$ cat src/rtl/int_to_fp32_conv.sv
// Sequential int32 -> IEEE 754 binary32 converter, round-to-nearest-even.
// Normalises one bit per cycle. A start/ready/valid handshake frames each conversion.
module int_to_fp32_conv (
    input  logic        clk,
    input  logic        rst_n,
    input  logic        start,
    input  logic [31:0] int_in,
    output logic        ready,
    output logic        valid,
    output logic [31:0] result,
    output logic        inexact
);

    localparam int unsigned W      = 32;
    localparam int unsigned EXP_W  = 8;
    localparam int unsigned MANT_W = 23;
    localparam logic [EXP_W-1:0] EXP_INIT = 8'd158;

    typedef enum logic [1:0] {
        IDLE  = 2'd0,
        NORM  = 2'd1,
        ROUND = 2'd2
    } state_t;

    state_t              state;
    state_t              state_nxt;
    logic                sign;
    logic                zflag;
    logic [W-1:0]        mag;
    logic [EXP_W-1:0]    exp;

    logic                guard;
    logic                sticky;
    logic                round_up;
    logic [MANT_W:0]     mant_sum;
    logic [MANT_W-1:0]   mant_r;
    logic [EXP_W-1:0]    exp_r;
    logic                zero_hold;

    // Rounding: guard/sticky from the bits below the mantissa, carry into exponent
    always_comb begin
        guard     = mag[7];
        sticky    = |mag[6:0];
        round_up  = guard & (sticky | mag[8]);
        mant_sum  = {1'b0, mag[30:8]} + (MANT_W+1)'(round_up);
        mant_r    = mant_sum[MANT_W-1:0];
        exp_r     = exp + EXP_W'(mant_sum[MANT_W]);
        // A zero operand spends one extra ROUND cycle so its latency is 2, like the shortest nonzero path
        zero_hold = zflag && (exp != '0);
    end

    // State register
    always_ff @(posedge clk or negedge rst_n) begin
        if (!rst_n) begin
            state <= IDLE;
        end else begin
            state <= state_nxt;
        end
    end

    // Next-state logic
    always_comb begin
        state_nxt = state;
        case (state)
            IDLE: begin
                if (start) begin
                    state_nxt = (int_in == '0) ? ROUND : NORM;
                end
            end
            NORM: begin
                if (mag[W-1]) begin
                    state_nxt = ROUND;
                end
            end
            ROUND: begin
                if (!zero_hold) begin
                    state_nxt = IDLE;
                end
            end
            default: state_nxt = IDLE;
        endcase
    end

    // Datapath and registered outputs
    always_ff @(posedge clk or negedge rst_n) begin
        if (!rst_n) begin
            sign    <= 1'b0;
            zflag   <= 1'b0;
            mag     <= '0;
            exp     <= '0;
            ready   <= 1'b1;
            valid   <= 1'b0;
            result  <= '0;
            inexact <= 1'b0;
        end else begin
            ready <= (state_nxt == IDLE);
            valid <= (state == ROUND) && !zero_hold;
            case (state)
                IDLE: begin
                    if (start) begin
                        sign  <= int_in[W-1];
                        mag   <= int_in[W-1] ? W'(-int_in) : int_in;
                        exp   <= EXP_INIT;
                        zflag <= (int_in == '0);
                    end
                end
                NORM: begin
                    if (!mag[W-1]) begin
                        mag <= mag << 1;
                        exp <= exp - EXP_W'(1);
                    end
                end
                ROUND: begin
                    if (zero_hold) begin
                        exp <= '0;
                    end else if (zflag) begin
                        result  <= '0;
                        inexact <= 1'b0;
                    end else begin
                        result  <= {sign, exp_r, mant_r};
                        inexact <= guard | sticky;
                    end
                end
                default: ;
            endcase
        end
    end

endmodule

$ cat config.mk
export PLATFORM = asap7
export DESIGN_NAME = int_to_fp32_conv
export DESIGN_NICKNAME = d
export VERILOG_FILES = /design/src/rtl/int_to_fp32_conv.sv
export SDC_FILE = /design/constraint.sdc
export NUM_CORES = 1
export LEC_CHECK = 0
export ABC_AREA = 1
export BUFFER_PORTS_ARGS = -buffer_cell BUFx2_ASAP7_75t_R
export CORE_MARGIN = 1.2
export CORE_UTILIZATION = 25
export CORNER = TC
export CTS_CLUSTER_SIZE = 20
export DETAILED_ROUTE_END_ITERATION = 10
export GPL_TIMING_DRIVEN = 0
export RECOVER_POWER = 100
export SLEW_MARGIN = 20
export SYNTH_ARGS = -nofsm -noshare
export SYNTH_HDL_FRONTEND = slang
export SYNTH_SLANG_ARGS = --single-unit
$ cat constraint.sdc
# times in ps, capacitances in fF
create_clock -name clk -period 570 [get_ports clk]
set_input_delay 142.5 -clock clk [delete_from_list [all_inputs] [get_ports clk]]
set_output_delay 142.5 -clock clk [all_outputs]
set_load 1 [all_outputs]
==> Yosys cells after proc, flatten, opt, wreduce, memory -nomap -nowiden <==
Cells that the tools add are included.
{ "word_totals": {"regBits": 79, "out_inout_bits": 35, "elab_cells": 53} }
{ "classes": {"add_sub_neg": 4, "eq_ne": 5, "n_mux": 15, "n_bitwise": 4, "reduce_logical": 15} }
{ "ops": {"columns": ["operator", "n"], "rows": [
  ["$mux W32", 4],
  ["$pmux W32 S2", 1],
  ["$logic_not A32 Y1", 1],
  ["$neg A32 Y32", 1],
  ["$add A23 B1 Y24", 1],
  ["$mux W8", 3],
  ["$pmux W8 S3", 1],
  ["$add A8 B1 Y8", 1],
  ["$mux W2", 4],
  ["$reduce_bool A8 Y1", 1],
  ["$sub A8 B1 Y8 const B", 1],
  ["$reduce_or A7 Y1", 1],
  ["$ne A2 B2 Y1 const B", 3],
  ["$pmux W2 S3", 1],
  ["$reduce_and A2 Y1", 3],
  ["$logic_not A2 Y1", 2],
  ["$reduce_and A4 Y1", 1],
  ["$reduce_and A3 Y1", 1],
  ["$reduce_bool A3 Y1", 1],
  ["$eq A2 B1 Y1 const B", 1],
  ["$eq A2 B2 Y1 const B", 1],
  ["$logic_and A1 B1 Y1", 2],
  ["$or A1 B1 Y1", 2],
  ["$reduce_bool A2 Y1", 1],
  ["other kinds (4)", 4]
]} }

==> Longest topological paths before layout <==
Gate-level depths: netlist of run 1.
{ "depth": {"word_depth": 6, "ltp_mapped": 11, "ltp_nobuf": 11} }

==> Least setup slack after synthesis of run 1 <==
No wires, ideal clock.
{ "synth_path": {"path_kind": "input to register", "start": "input port int_in[31]", "end": "register mag[9]", "setup_time_ps": 22.3, "t_arrival_ps": 327.3, "slack_ps": 220.4, "cell_stages": 8, "n_path_buf": 3, "path_cell_list": "BUFx2 INVx1 BUFx2 BUFx2 OA21x2 AOI21x1 OAI21x1 AOI21x1"} }
{ "synth_via": {"elab_chain_len": 3} }
{ "synth_lines": {"columns": ["item", "line", "source"], "rows": [
  ["start, declared", "7", "input logic [31:0] int_in,"],
  ["$mux W32", "102", "mag <= int_in[W-1] ? W'(-int_in) : int_in;"],
  ["$mux W32", "100", "if (start) begin"],
  ["$pmux W32 S2", "98", "case (state)"],
  ["end signal, assigned", "102", null],
  ["end signal, assigned", "109", "mag <= mag << 1;"],
  ["end, declared", "29", "logic [W-1:0] mag;"]
]} }
No other way between the ends. The select of a mux whose other input is x is not followed.
A chain may end at the register's enable or synchronous reset.

==> Worst setup path after layout of run 1 <==
{ "layout_path": {"start": "register exp[0]", "end": "register result[15]"} }
{ "layout_via": {"elab_chain_len": 4} }
{ "layout_lines": {"columns": ["item", "line", "source"], "rows": [
  ["start, declared", "30", "logic [EXP_W-1:0] exp;"],
  ["start signal, assigned", "110", "exp <= exp - EXP_W'(1);"],
  ["$reduce_bool A8 Y1", "49", "zero_hold = zflag && (exp != '0);"],
  ["$logic_and A1 B1 Y1", "49", null],
  ["$not A1 Y1 (no source line)", null, null],
  ["$reduce_and A2 Y1 (no source line)", null, null],
  ["end signal, assigned", "120", "result <= {sign, exp_r, mant_r};"],
  ["end, declared", "10", "output logic [31:0] result,"]
]} }
No other way between the ends.

==> reports/results.ini, run 1 <==
[clock_network]
cts_resized = 0
cts_sinks = 79
h-tree-depth = 3
cts_setup_buffers = 0
cts_made_buffers = 9
cts_root_buffer = BUFx4
cts_buffer_depth = 2
hold_buffers = 0
cts_tree = done
worstSkewPairLatency_ps = 66
clkTransAtPathRegs_ps = 24

[power_and_ir_drop]
peakVddDrop_uv = 2710
powerDensity_mw_per_mm2 = 11100
p_leak_nw = 61.9

[synth]
synthCells = 671
yosysWarnings = 1
syn-cell-area_sq_um = 85.7
synth_area_per_cell_sq_um = 0.128
synth_compound_gate_area_share_pct = 28.0
synth_seq_cells = 79
synthDistinctLibCells = 34
synth-main-ff-cell = DFFASRHQNx1
async_flop_share_pct = 100
synthSimpleGateAreaFrac_pct = 26.1
synth-xor-area-share_pct = 1.87
synthAdderAreaFrac_pct = 0
synth_comb_area_leader = compound AO/OA/AOI/OAI gates
ys_seq_area_share_pct = 35.0

[drt]
drt-m2-wl_um = 865
wl_per_cell_um = 2.00
dr.pass1.iters = 3
drc = 0
drt-total-wl_mm = 1.94
wl_m3_um = 865
dr_wl_m4_um = 165
vias = 6175
via_per_inst = 6.37
drt_iter0_markers = 113
antenna_left = 0

[flow_run]
drv_cap = 0

[layout]
stdcell_count = 969
antenna_cells = 0
area_growth_pct = 14.8
drive_above_1_share_pct = 25.0
final_util_pct = 29.0
fin_nets = 865

[timing]
finalHoldViolCount = 0
post-route-period-util_pct = 70.0
setup_ws_ps = 171
max_slew_margin_pct = 49.0
worst_pin_slew_ps = 163
setup_viol = 0
drv_slew = 0
whs_ps = 54.9
rsz0062_at_grt = no
clock_skew_ps = 4.96
setup_tns_ps = 0
max_freq_ghz = 2.51
fin_crit_ps = 399

[min_path]
hold_class = reg2reg

[setup_path]
cp-endpoint = result[15]
path_class = reg2reg
crit_fanout = 10
timing.rr.start = exp[0]
crit_path_start_kind = register
critPathRequiredTime_ps = 614
crit_start = exp[0]
rrSetupSlack_ps = 171
crit_path_end_kind = register
r2r_end = result[15]
worst-r2r-cell-count = 10
arrival_ps = 443

[global_route]
top_usage_layer = M2
overflow = 0
grt_pass1_vias = 5722
use_m3_pct = 9.92
grt_start_max_net_pins = 35
grt_usage_pct = 5.50
grt_use_m2_pct = 14.2
grt_util_m4_pct = 1.42
grt_pass1_wl_mm = 3.01

[die]
start_util_pct = 25.3
ios = 70
core_region_area_sq_um = 339
die_h_um = 20.9
dieWidth_um = 20.9
dieArea_sq_um = 437
rows = 68

[placement]
gp_congestion = 0.545
post-place-ws_ps = 169
io_buffers = 68
place_hpwl_mm = 1.58
placed_cells = 955

[outcome]
status = complete, no violations

## stage by stage
stage / cell area (sq um) / power [mW]
final: 98.4 / 1.10
after global routing: 98.4 / 1.15
after CTS: 100 / 1.12
after detailed placement: 98.7 / 1.02
after global placement: 98.0 / 1.01
after floorplan: 89.1 / 0.895
## cell usage after synthesis (6+ instances only)
library cell | count | area, sq um
BUFx2 | 21 | 1.53
DFFASRHQNx1 | 79 | 29.9
XOR2x2 | 6 | 0.962
INVx1 | 105 | 4.59
AOI21x1 | 40 | 4.67
OA21x2 | 40 | 4.08
AOI22x1 | 12 | 1.75
OR3x1 | 20 | 1.75
AO21x1 | 50 | 4.37
NAND3x1 | 15 | 2.41
OAI21x1 | 49 | 5.72
OAI22x1 | 18 | 2.62
AND3x1 | 21 | 1.84
NOR2x1 | 63 | 5.51
NAND2x1 | 53 | 4.64
AND2x2 | 33 | 2.89
NOR2x2 | 8 | 1.17
## sequential cells by signal (all words and copies together) (netlist names)
register and flops:
ready 1, exp 8, valid 1, sign 1, inexact 1, result 32, mag 32, state 2
zflag 1
## worst max-delay path: stages (launching register included)
cell and delay, ps:
DFFASRHQNx1 59, BUFx2 34, NAND2x1 36, NOR2x2 24, AND2x2 29, NAND3x1 23, OAI21x1 26, AND2x2 28
BUFx2 35, BUFx2 51, OAI22x1 26
## report_power, final
part | switching (mW) | internal (mW) | leakage [nW] | total (mW)
registers | 0.0857 | 0.279 | 13.6 | 0.365
clock network | 0.0565 | 0.0491 | 2.06 | 0.106
logic | 0.338 | 0.287 | 46.2 | 0.625
## per-layer routing
metal / vias to the layer above / part of all wire (%)
M2: 3440 / 45
M4: 36 / 8.5
M7: - / 0
M1: 2442 / -
M3: 257 / 45
M5: 0 / 2.2
M6: 0 / 0
## cell type report
type,instances,area [sq um]
fill,1647,241
buffer,29,2.14
timing repair buffer,70,5.10
clock buffer,12,1.47
multi-input combinational,455,47.4
sequential,79,29.9
tie,79,3.46
tap,136,3.97
clock inverter,2,0.175
inverter,107,4.71
## cell families after synthesis
| kind of cell | Yosys count |
|---|---|
| compound gates | 215 |
| simple gates | 230 |
| xor+xnor | 10 |
| flops | 79 |
| buf+inv | 136 |
| other cells | 1 |
## cell usage in the layout (no fill, tap or decap), types with 3 or more instances in the layout
cell type / n
BUFx4: 9
DFFASRHQNx1: 79
OAI21x1: 49
OR2x2: 3
AND4x1: 4
OA21x2: 40
XOR2x2: 6
AND3x1: 21
TIEHIx1: 79
NAND3x1: 16
OAI22x1: 18
AOI21x1: 40
NAND2x1: 56
BUFx2: 97
AND2x2: 35
NOR2x2: 5
NOR2x1: 66
OR4x1: 3
AO21x1: 50
INVx1: 105
OR3x1: 20
AOI22x1: 12
XNOR2x2: 4
## how the worst min path moves through the flow
stage                 end       start  slack, ps  depth (start not counted)
2_1_floorplan   result[2]   result[2]         54                          1
6_report       result[24]  result[24]         55                          1
5_1_grt         result[9]   result[9]         57                          1
3_5_place_dp    result[2]   result[2]         56                          1
3_3_place_gp    result[2]   result[2]         56                          1
4_1_cts        result[31]  result[31]         56                          1
Power figures use the tool's default switching activity.
==> run 2: changes to the inputs <==
==> constraint.sdc (replaced) <==
# times in ps, capacitances in fF
create_clock -name clk -period 368 [get_ports clk]
set_input_delay 92 -clock clk [delete_from_list [all_inputs] [get_ports clk]]
set_output_delay 92 -clock clk [all_outputs]
set_load 1 [all_outputs]
==> reports/results.ini, run 2 (synthesis results as in run 1) <==
[drt]
via_per_inst = 6.42  ; +0.76%
drt-total-wl_mm = 1.94  ; +0.15%
antenna_left = 0  ; unchanged
drt_iter0_markers = 108  ; -4.4%
wl_m3_um = 864  ; -0.12%
vias = 6222  ; +0.76%
wl_per_cell_um = 2.00  ; +0.15%
drt-m2-wl_um = 866  ; +0.12%
dr_wl_m4_um = 167  ; +1.2%
drc = 0  ; unchanged
dr.pass1.iters = 4  ; +1

[setup_path]
path_cells = NAND2x1 > NOR2x2 > AND2x2 > NAND3x1 > OAI21x1 > AND2x2 > BUFx12f > BUFx12f > OAI22x1
rrSetupSlack_ps = 19  ; -152 ps
cp_slowest_cell = DFFASRHQNx1
timing.rr.start = exp[1]
max_stage_delay_ps = 80  ; +21 ps
arrival_ps = 395  ; -48 ps
crit_path_start_kind = register
worst-r2r-cell-count = 9  ; -1
crit_start = exp[1]
critPathRequiredTime_ps = 413  ; -200 ps
r2r_end = result[15]
crit_fanout = 10  ; unchanged
path_class = reg2reg
cp-endpoint = result[15]
crit_path_end_kind = register

[clock_network]
worstSkewPairLatency_ps = 65  ; about the same
cts_setup_buffers = 0  ; unchanged
cts_buffer_depth = 2  ; unchanged
cts_tree = done
h-tree-depth = 3  ; unchanged
cts_root_buffer = BUFx4
cts_made_buffers = 9  ; unchanged
cts_resized = 0  ; unchanged
clkTransAtPathRegs_ps = 25  ; about the same
cts_sinks = 79  ; unchanged
hold_buffers = 0  ; unchanged

[global_route]
grt_use_m2_pct = 14.2  ; unchanged
grt_pass1_vias = 5722  ; unchanged
overflow = 0  ; unchanged
use_m3_pct = 9.92  ; unchanged
grt_usage_pct = 5.50  ; unchanged
grt_pass1_wl_mm = 3.01  ; unchanged
grt_start_max_net_pins = 35  ; unchanged
top_usage_layer = M2
grt_util_m4_pct = 1.42  ; unchanged

[power_and_ir_drop]
peakVddDrop_uv = 4220  ; +56%
pwr-share-comb_pct = 57.5  ; +0.4 points
powerDensity_mw_per_mm2 = 17300  ; +55%
seq_power_share_pct = 33.0  ; -0.3 points
p_sw_mw = 0.748  ; +56%
sw_frac_of_total_pct = 43.6  ; -0.27 points
p_int_mw = 0.969  ; +57%
clkPwrFrac_pct = 9.5  ; about the same
p_leak_nw = 64.6  ; +4.3%

[timing]
fin_crit_ps = 349  ; -49.6 ps
rsz0062_at_grt = no
clock_skew_ps = 4.54  ; -0.419 ps
worst_pin_slew_ps = 161  ; -1.86 ps
post-route-period-util_pct = 95.0  ; +25 points
setup_tns_ps = 0  ; unchanged
max_freq_ghz = 2.86  ; +14%
drv_slew = 0  ; unchanged
setup_viol = 0  ; unchanged
finalHoldViolCount = 0  ; unchanged
setup_ws_ps = 18.5  ; -152 ps
max_slew_margin_pct = 49.6  ; +0.58 points

[placement]
place_hpwl_mm = 1.58  ; unchanged
post-place-ws_ps = 17.5  ; -152 ps
io_buffers = 68  ; unchanged
gp_congestion = 0.545  ; unchanged

[layout]
final_cell_mix = 105 x INVx1, 92 x BUFx2, 79 x DFFASRHQNx1, 79 x TIEHIx1, 66 x NOR2x1
area_growth_pct = 15.9
drive_above_1_share_pct = 25.1  ; +0.12 points
fin_nets = 865  ; unchanged
antenna_cells = 0  ; unchanged
final_common_cell = INVx1
largest_registers = mag: 32 flops, result: 32 flops, exp: 8 flops

[die]
start_util_pct = 25.3  ; unchanged
dieArea_sq_um = 437  ; unchanged
ios = 70  ; unchanged
core_region_area_sq_um = 339  ; unchanged
dieWidth_um = 20.9  ; unchanged
die_h_um = 20.9  ; unchanged
rows = 68  ; unchanged

[outcome]
status = complete, no violations

[flow_run]
drv_cap = 0  ; unchanged

[min_path]
hold_class = in2async

run 2: cell count changes in the layout (fill, tap and decap cells not counted):
| cell | delta |
|---|---|
| AND2x2 | -1 |
| BUFx2 | -5 |
| BUFx6f | +1 |
| AND2x4 | +1 |
| NAND2x2 | +1 |
| BUFx12f | +4 |
| NAND2x1 | -1 |
run 2: how the worst min path moves through the flow:
stage                   start          to  cells after the start  slack (ps)
detailed placement  result[2]   result[2]                      1          56
global route            rst_n  result[28]                      1          29
finish                  rst_n  result[26]                      1          32
CTS                     rst_n  result[26]                      1          25
global placement    result[2]   result[2]                      1          56
floorplan           result[2]   result[2]                      1          54
run 2: final cells by class:
cell class,count,area (sq um)
Fill cell,1648,240
Multi-Input combinational cell,455,47.5
Sequential cell,79,29.9
Timing Repair Buffer,70,5.10
Inverter,107,4.71
Tap cell,136,3.97
Tie cell,79,3.46
Buffer,29,2.97
Clock buffer,12,1.47
Clock inverter,2,0.175
run 2: worst max-delay path, delay by kind of cell (launching register included):
kind	cells	cell delay, ps
and+or+nand+nor	5	153
DFF	1	80
buffers and inverters	2	45
AOI/OAI and AO/OA	2	44
run 2: metal layers:
layer	vias up	share of wire (%)
M7	-	0
M6	0	0
M5	0	2.2
M4	40	8.6
M3	271	45
M2	3469	45
M1	2442	-
run 2: power by group through the flow:
| stage | combinational [mW] | sequential, mW | clock, mW |
|---|---|---|---|
| after detailed placement | 1.00 | 0.577 | 0 |
| after global placement | 0.993 | 0.576 | 0 |
| after global routing | 1.05 | 0.578 | 0.175 |
| final | 0.988 | 0.566 | 0.163 |
| after floorplan | 0.836 | 0.551 | 0 |
| after CTS | 1.01 | 0.569 | 0.167 |
run 2: stage by stage:
stage / hold slack [ps] / utilization, % / area, sq um / std cells / total power, mW
floorplan: 53.9 / - / 89.1 / 749 / 1.39
global placement: 56.1 / 28.9 / 98.0 / 953 / 1.57
detailed placement: 56.4 / 29.1 / 98.7 / 955 / 1.58
CTS: 24.8 / 29.6 / 100 / 969 / 1.74
global route: 29.1 / 29.3 / 99.3 / 969 / 1.80
finish: 32.0 / 29.3 / 99.3 / 969 / 1.72
==> run 3: changes to the inputs <==
--- a/config.mk
+++ b/config.mk
@@ -7,12 +7,15 @@
 export LEC_CHECK = 0
 export ABC_AREA = 1
 export BUFFER_PORTS_ARGS = -buffer_cell BUFx2_ASAP7_75t_R
+export CELL_PAD_IN_SITES_DETAIL_PLACEMENT = 2
+export CELL_PAD_IN_SITES_GLOBAL_PLACEMENT = 2
 export CORE_MARGIN = 1.2
 export CORE_UTILIZATION = 25
 export CORNER = TC
 export CTS_CLUSTER_SIZE = 20
 export DETAILED_ROUTE_END_ITERATION = 10
 export GPL_TIMING_DRIVEN = 0
+export PLACE_DENSITY_LB_ADDON = 0.1
 export RECOVER_POWER = 100
 export SLEW_MARGIN = 20
 export SYNTH_ARGS = -nofsm -noshare
==> reports/results.ini, run 3 (synthesis results as in run 1) <==
[die]
dieArea_sq_um = 437  ; unchanged
rows = 68  ; unchanged
die_h_um = 20.9  ; unchanged
core_region_area_sq_um = 339  ; unchanged
ios = 70  ; unchanged
dieWidth_um = 20.9  ; unchanged
start_util_pct = 25.3  ; unchanged

[setup_path]
worst-path-buf-inv = 2  ; unchanged
path_cells = NAND2x1 > NOR2x2 > AND2x2 > NAND3x1 > OAI21x1 > AND2x2 > BUFx12f > BUFx12f > OAI22x1
cp_slowest_cell = DFFASRHQNx1
crit_path_start_kind = register
arrival_ps = 398  ; +3 ps
critical_path.top_delay_family = simple AND/OR/NAND/NOR gates
path_class = reg2reg
crit_fanout = 10  ; unchanged
critPathRequiredTime_ps = 415  ; about the same
max_stage_delay_ps = 79  ; about the same
crit_path_end_kind = register

[drt]
wl_per_cell_um = 2.39  ; +19%
highest-signal-layer = M5
antenna_left = 0  ; unchanged
vias = 6219  ; -0.048%
drt_iter0_markers = 75  ; -31%
drc = 0  ; unchanged
via_per_inst = 6.40  ; -0.25%
dr_wl_m4_um = 96  ; -43%
wl_m3_mm = 1.17  ; +36%
dr.pass1.iters = 6  ; +2
drt-m2-wl_mm = 1.01  ; +16%
drt-total-wl_mm = 2.32  ; +19%

[power_and_ir_drop]
powerDensity_mw_per_mm2 = 17500  ; +1.1%
peakVddDrop_uv = 2800  ; -34%
p_total_mw = 1.74  ; +1.3%
p_leak_nw = 64.7  ; +0.18%

[clock_network]
cts_setup_buffers = 0  ; unchanged
cts_resized = 0  ; unchanged
hold_buffers = 0  ; unchanged
clkTransAtPathRegs_ps = 26  ; about the same
h-tree-depth = 3  ; unchanged
cts_root_buffer = BUFx4
cts_sinks = 79  ; unchanged
cts_tree = done
cts_made_buffers = 9  ; unchanged
worstSkewPairLatency_ps = 66  ; about the same
cts_buffer_depth = 2  ; unchanged

[layout]
fin_nets = 865  ; unchanged
area_growth_pct = 16.1
largest_registers = mag: 32 flops, result: 32 flops, exp: 8 flops
final_cell_mix = 105 x INVx1, 94 x BUFx2, 79 x DFFASRHQNx1, 79 x TIEHIx1, 65 x NOR2x1
stdcell_count = 971  ; +0.21%
antenna_cells = 0  ; unchanged
final_util_pct = 29.3  ; +0.052 points
fin_area_sq_um = 99.5  ; +0.18%
final_common_cell = INVx1
drive_above_1_share_pct = 25.4  ; +0.30 points
fill_cells = 1889  ; +15%

[timing]
max_slew_margin_pct = 47.8  ; -1.8 points
rsz0062_at_grt = no
max_freq_ghz = 2.85  ; -0.51%
setup_tns_ps = 0  ; unchanged
setup_viol = 0  ; unchanged
worst_pin_slew_ps = 167  ; +5.69 ps
fin_crit_ps = 351  ; +1.81 ps
post-route-period-util_pct = 95.5  ; +0.49 points
drv_slew = 0  ; unchanged
finalHoldViolCount = 0  ; unchanged
clock_skew_ps = 4.49  ; -0.0549 ps
setup_ws_ps = 16.7  ; -1.81 ps
whs_ps = 34.2  ; +2.11 ps

[placement]
post-place-ws_ps = 6.36  ; -11.1 ps
placed_cells = 955  ; unchanged
place_hpwl_mm = 1.90  ; +20%
io_buffers = 68  ; unchanged
placed_area_sq_um = 98.7  ; unchanged
gp_congestion = 0.543  ; -0.22%

[outcome]
status = complete, no violations

[global_route]
grt_usage_pct = 6.62  ; +1.1 points
grt_pass1_vias = 6303  ; +10%
grt_start_max_net_pins = 34  ; -2.9%
grt_pass1_wl_mm = 3.58  ; +19%
overflow = 0  ; unchanged

[min_path]
hold_class = in2async

[flow_run]
drv_cap = 0  ; unchanged

## run 3: power breakdown
part           switching (mW)  internal (mW)  total [mW]
registers               0.137          0.433       0.569
logic                   0.540          0.460        1.00
clock network          0.0890         0.0808       0.170
## run 3: final timing paths
kind / start / depth (start not counted) / slack [ps] / to
setup reg to reg: exp[1] / 9 / 17 / result[20]
setup / recovery: exp[1] / 9 / 17 / result[20]
hold / removal: rst_n / 1 / 34 / valid
hold reg to reg: result[3] / 1 / 56 / result[3]
max in group asynchronous: rst_n / 2 / 176 / ready
min in group clk: int_in[0] / 2 / 49 / mag[0]
## run 3: area by class of cell
cell class / instances / area, sq um / area share [%]
inverter: 107 / 4.71 / 4.73
buffer: 29 / 2.97 / 2.99
tie: 79 / 3.46 / 3.47
sequential: 79 / 29.9 / 30.1
tap: 136 / 3.97 / 3.99
multi-input combinational: 455 / 47.6 / 47.8
clock buffer: 14 / 1.62 / 1.63
clock inverter: 2 / 0.146 / 0.147
timing repair buffer: 70 / 5.10 / 5.13
## run 3: layer usage
metal	global-route usage, %	vias up
M6	0	0
M5	1.47	0
M1	-	2444
M3	14.0	149
M4	1.58	41
M7	0	-
M2	14.9	3585
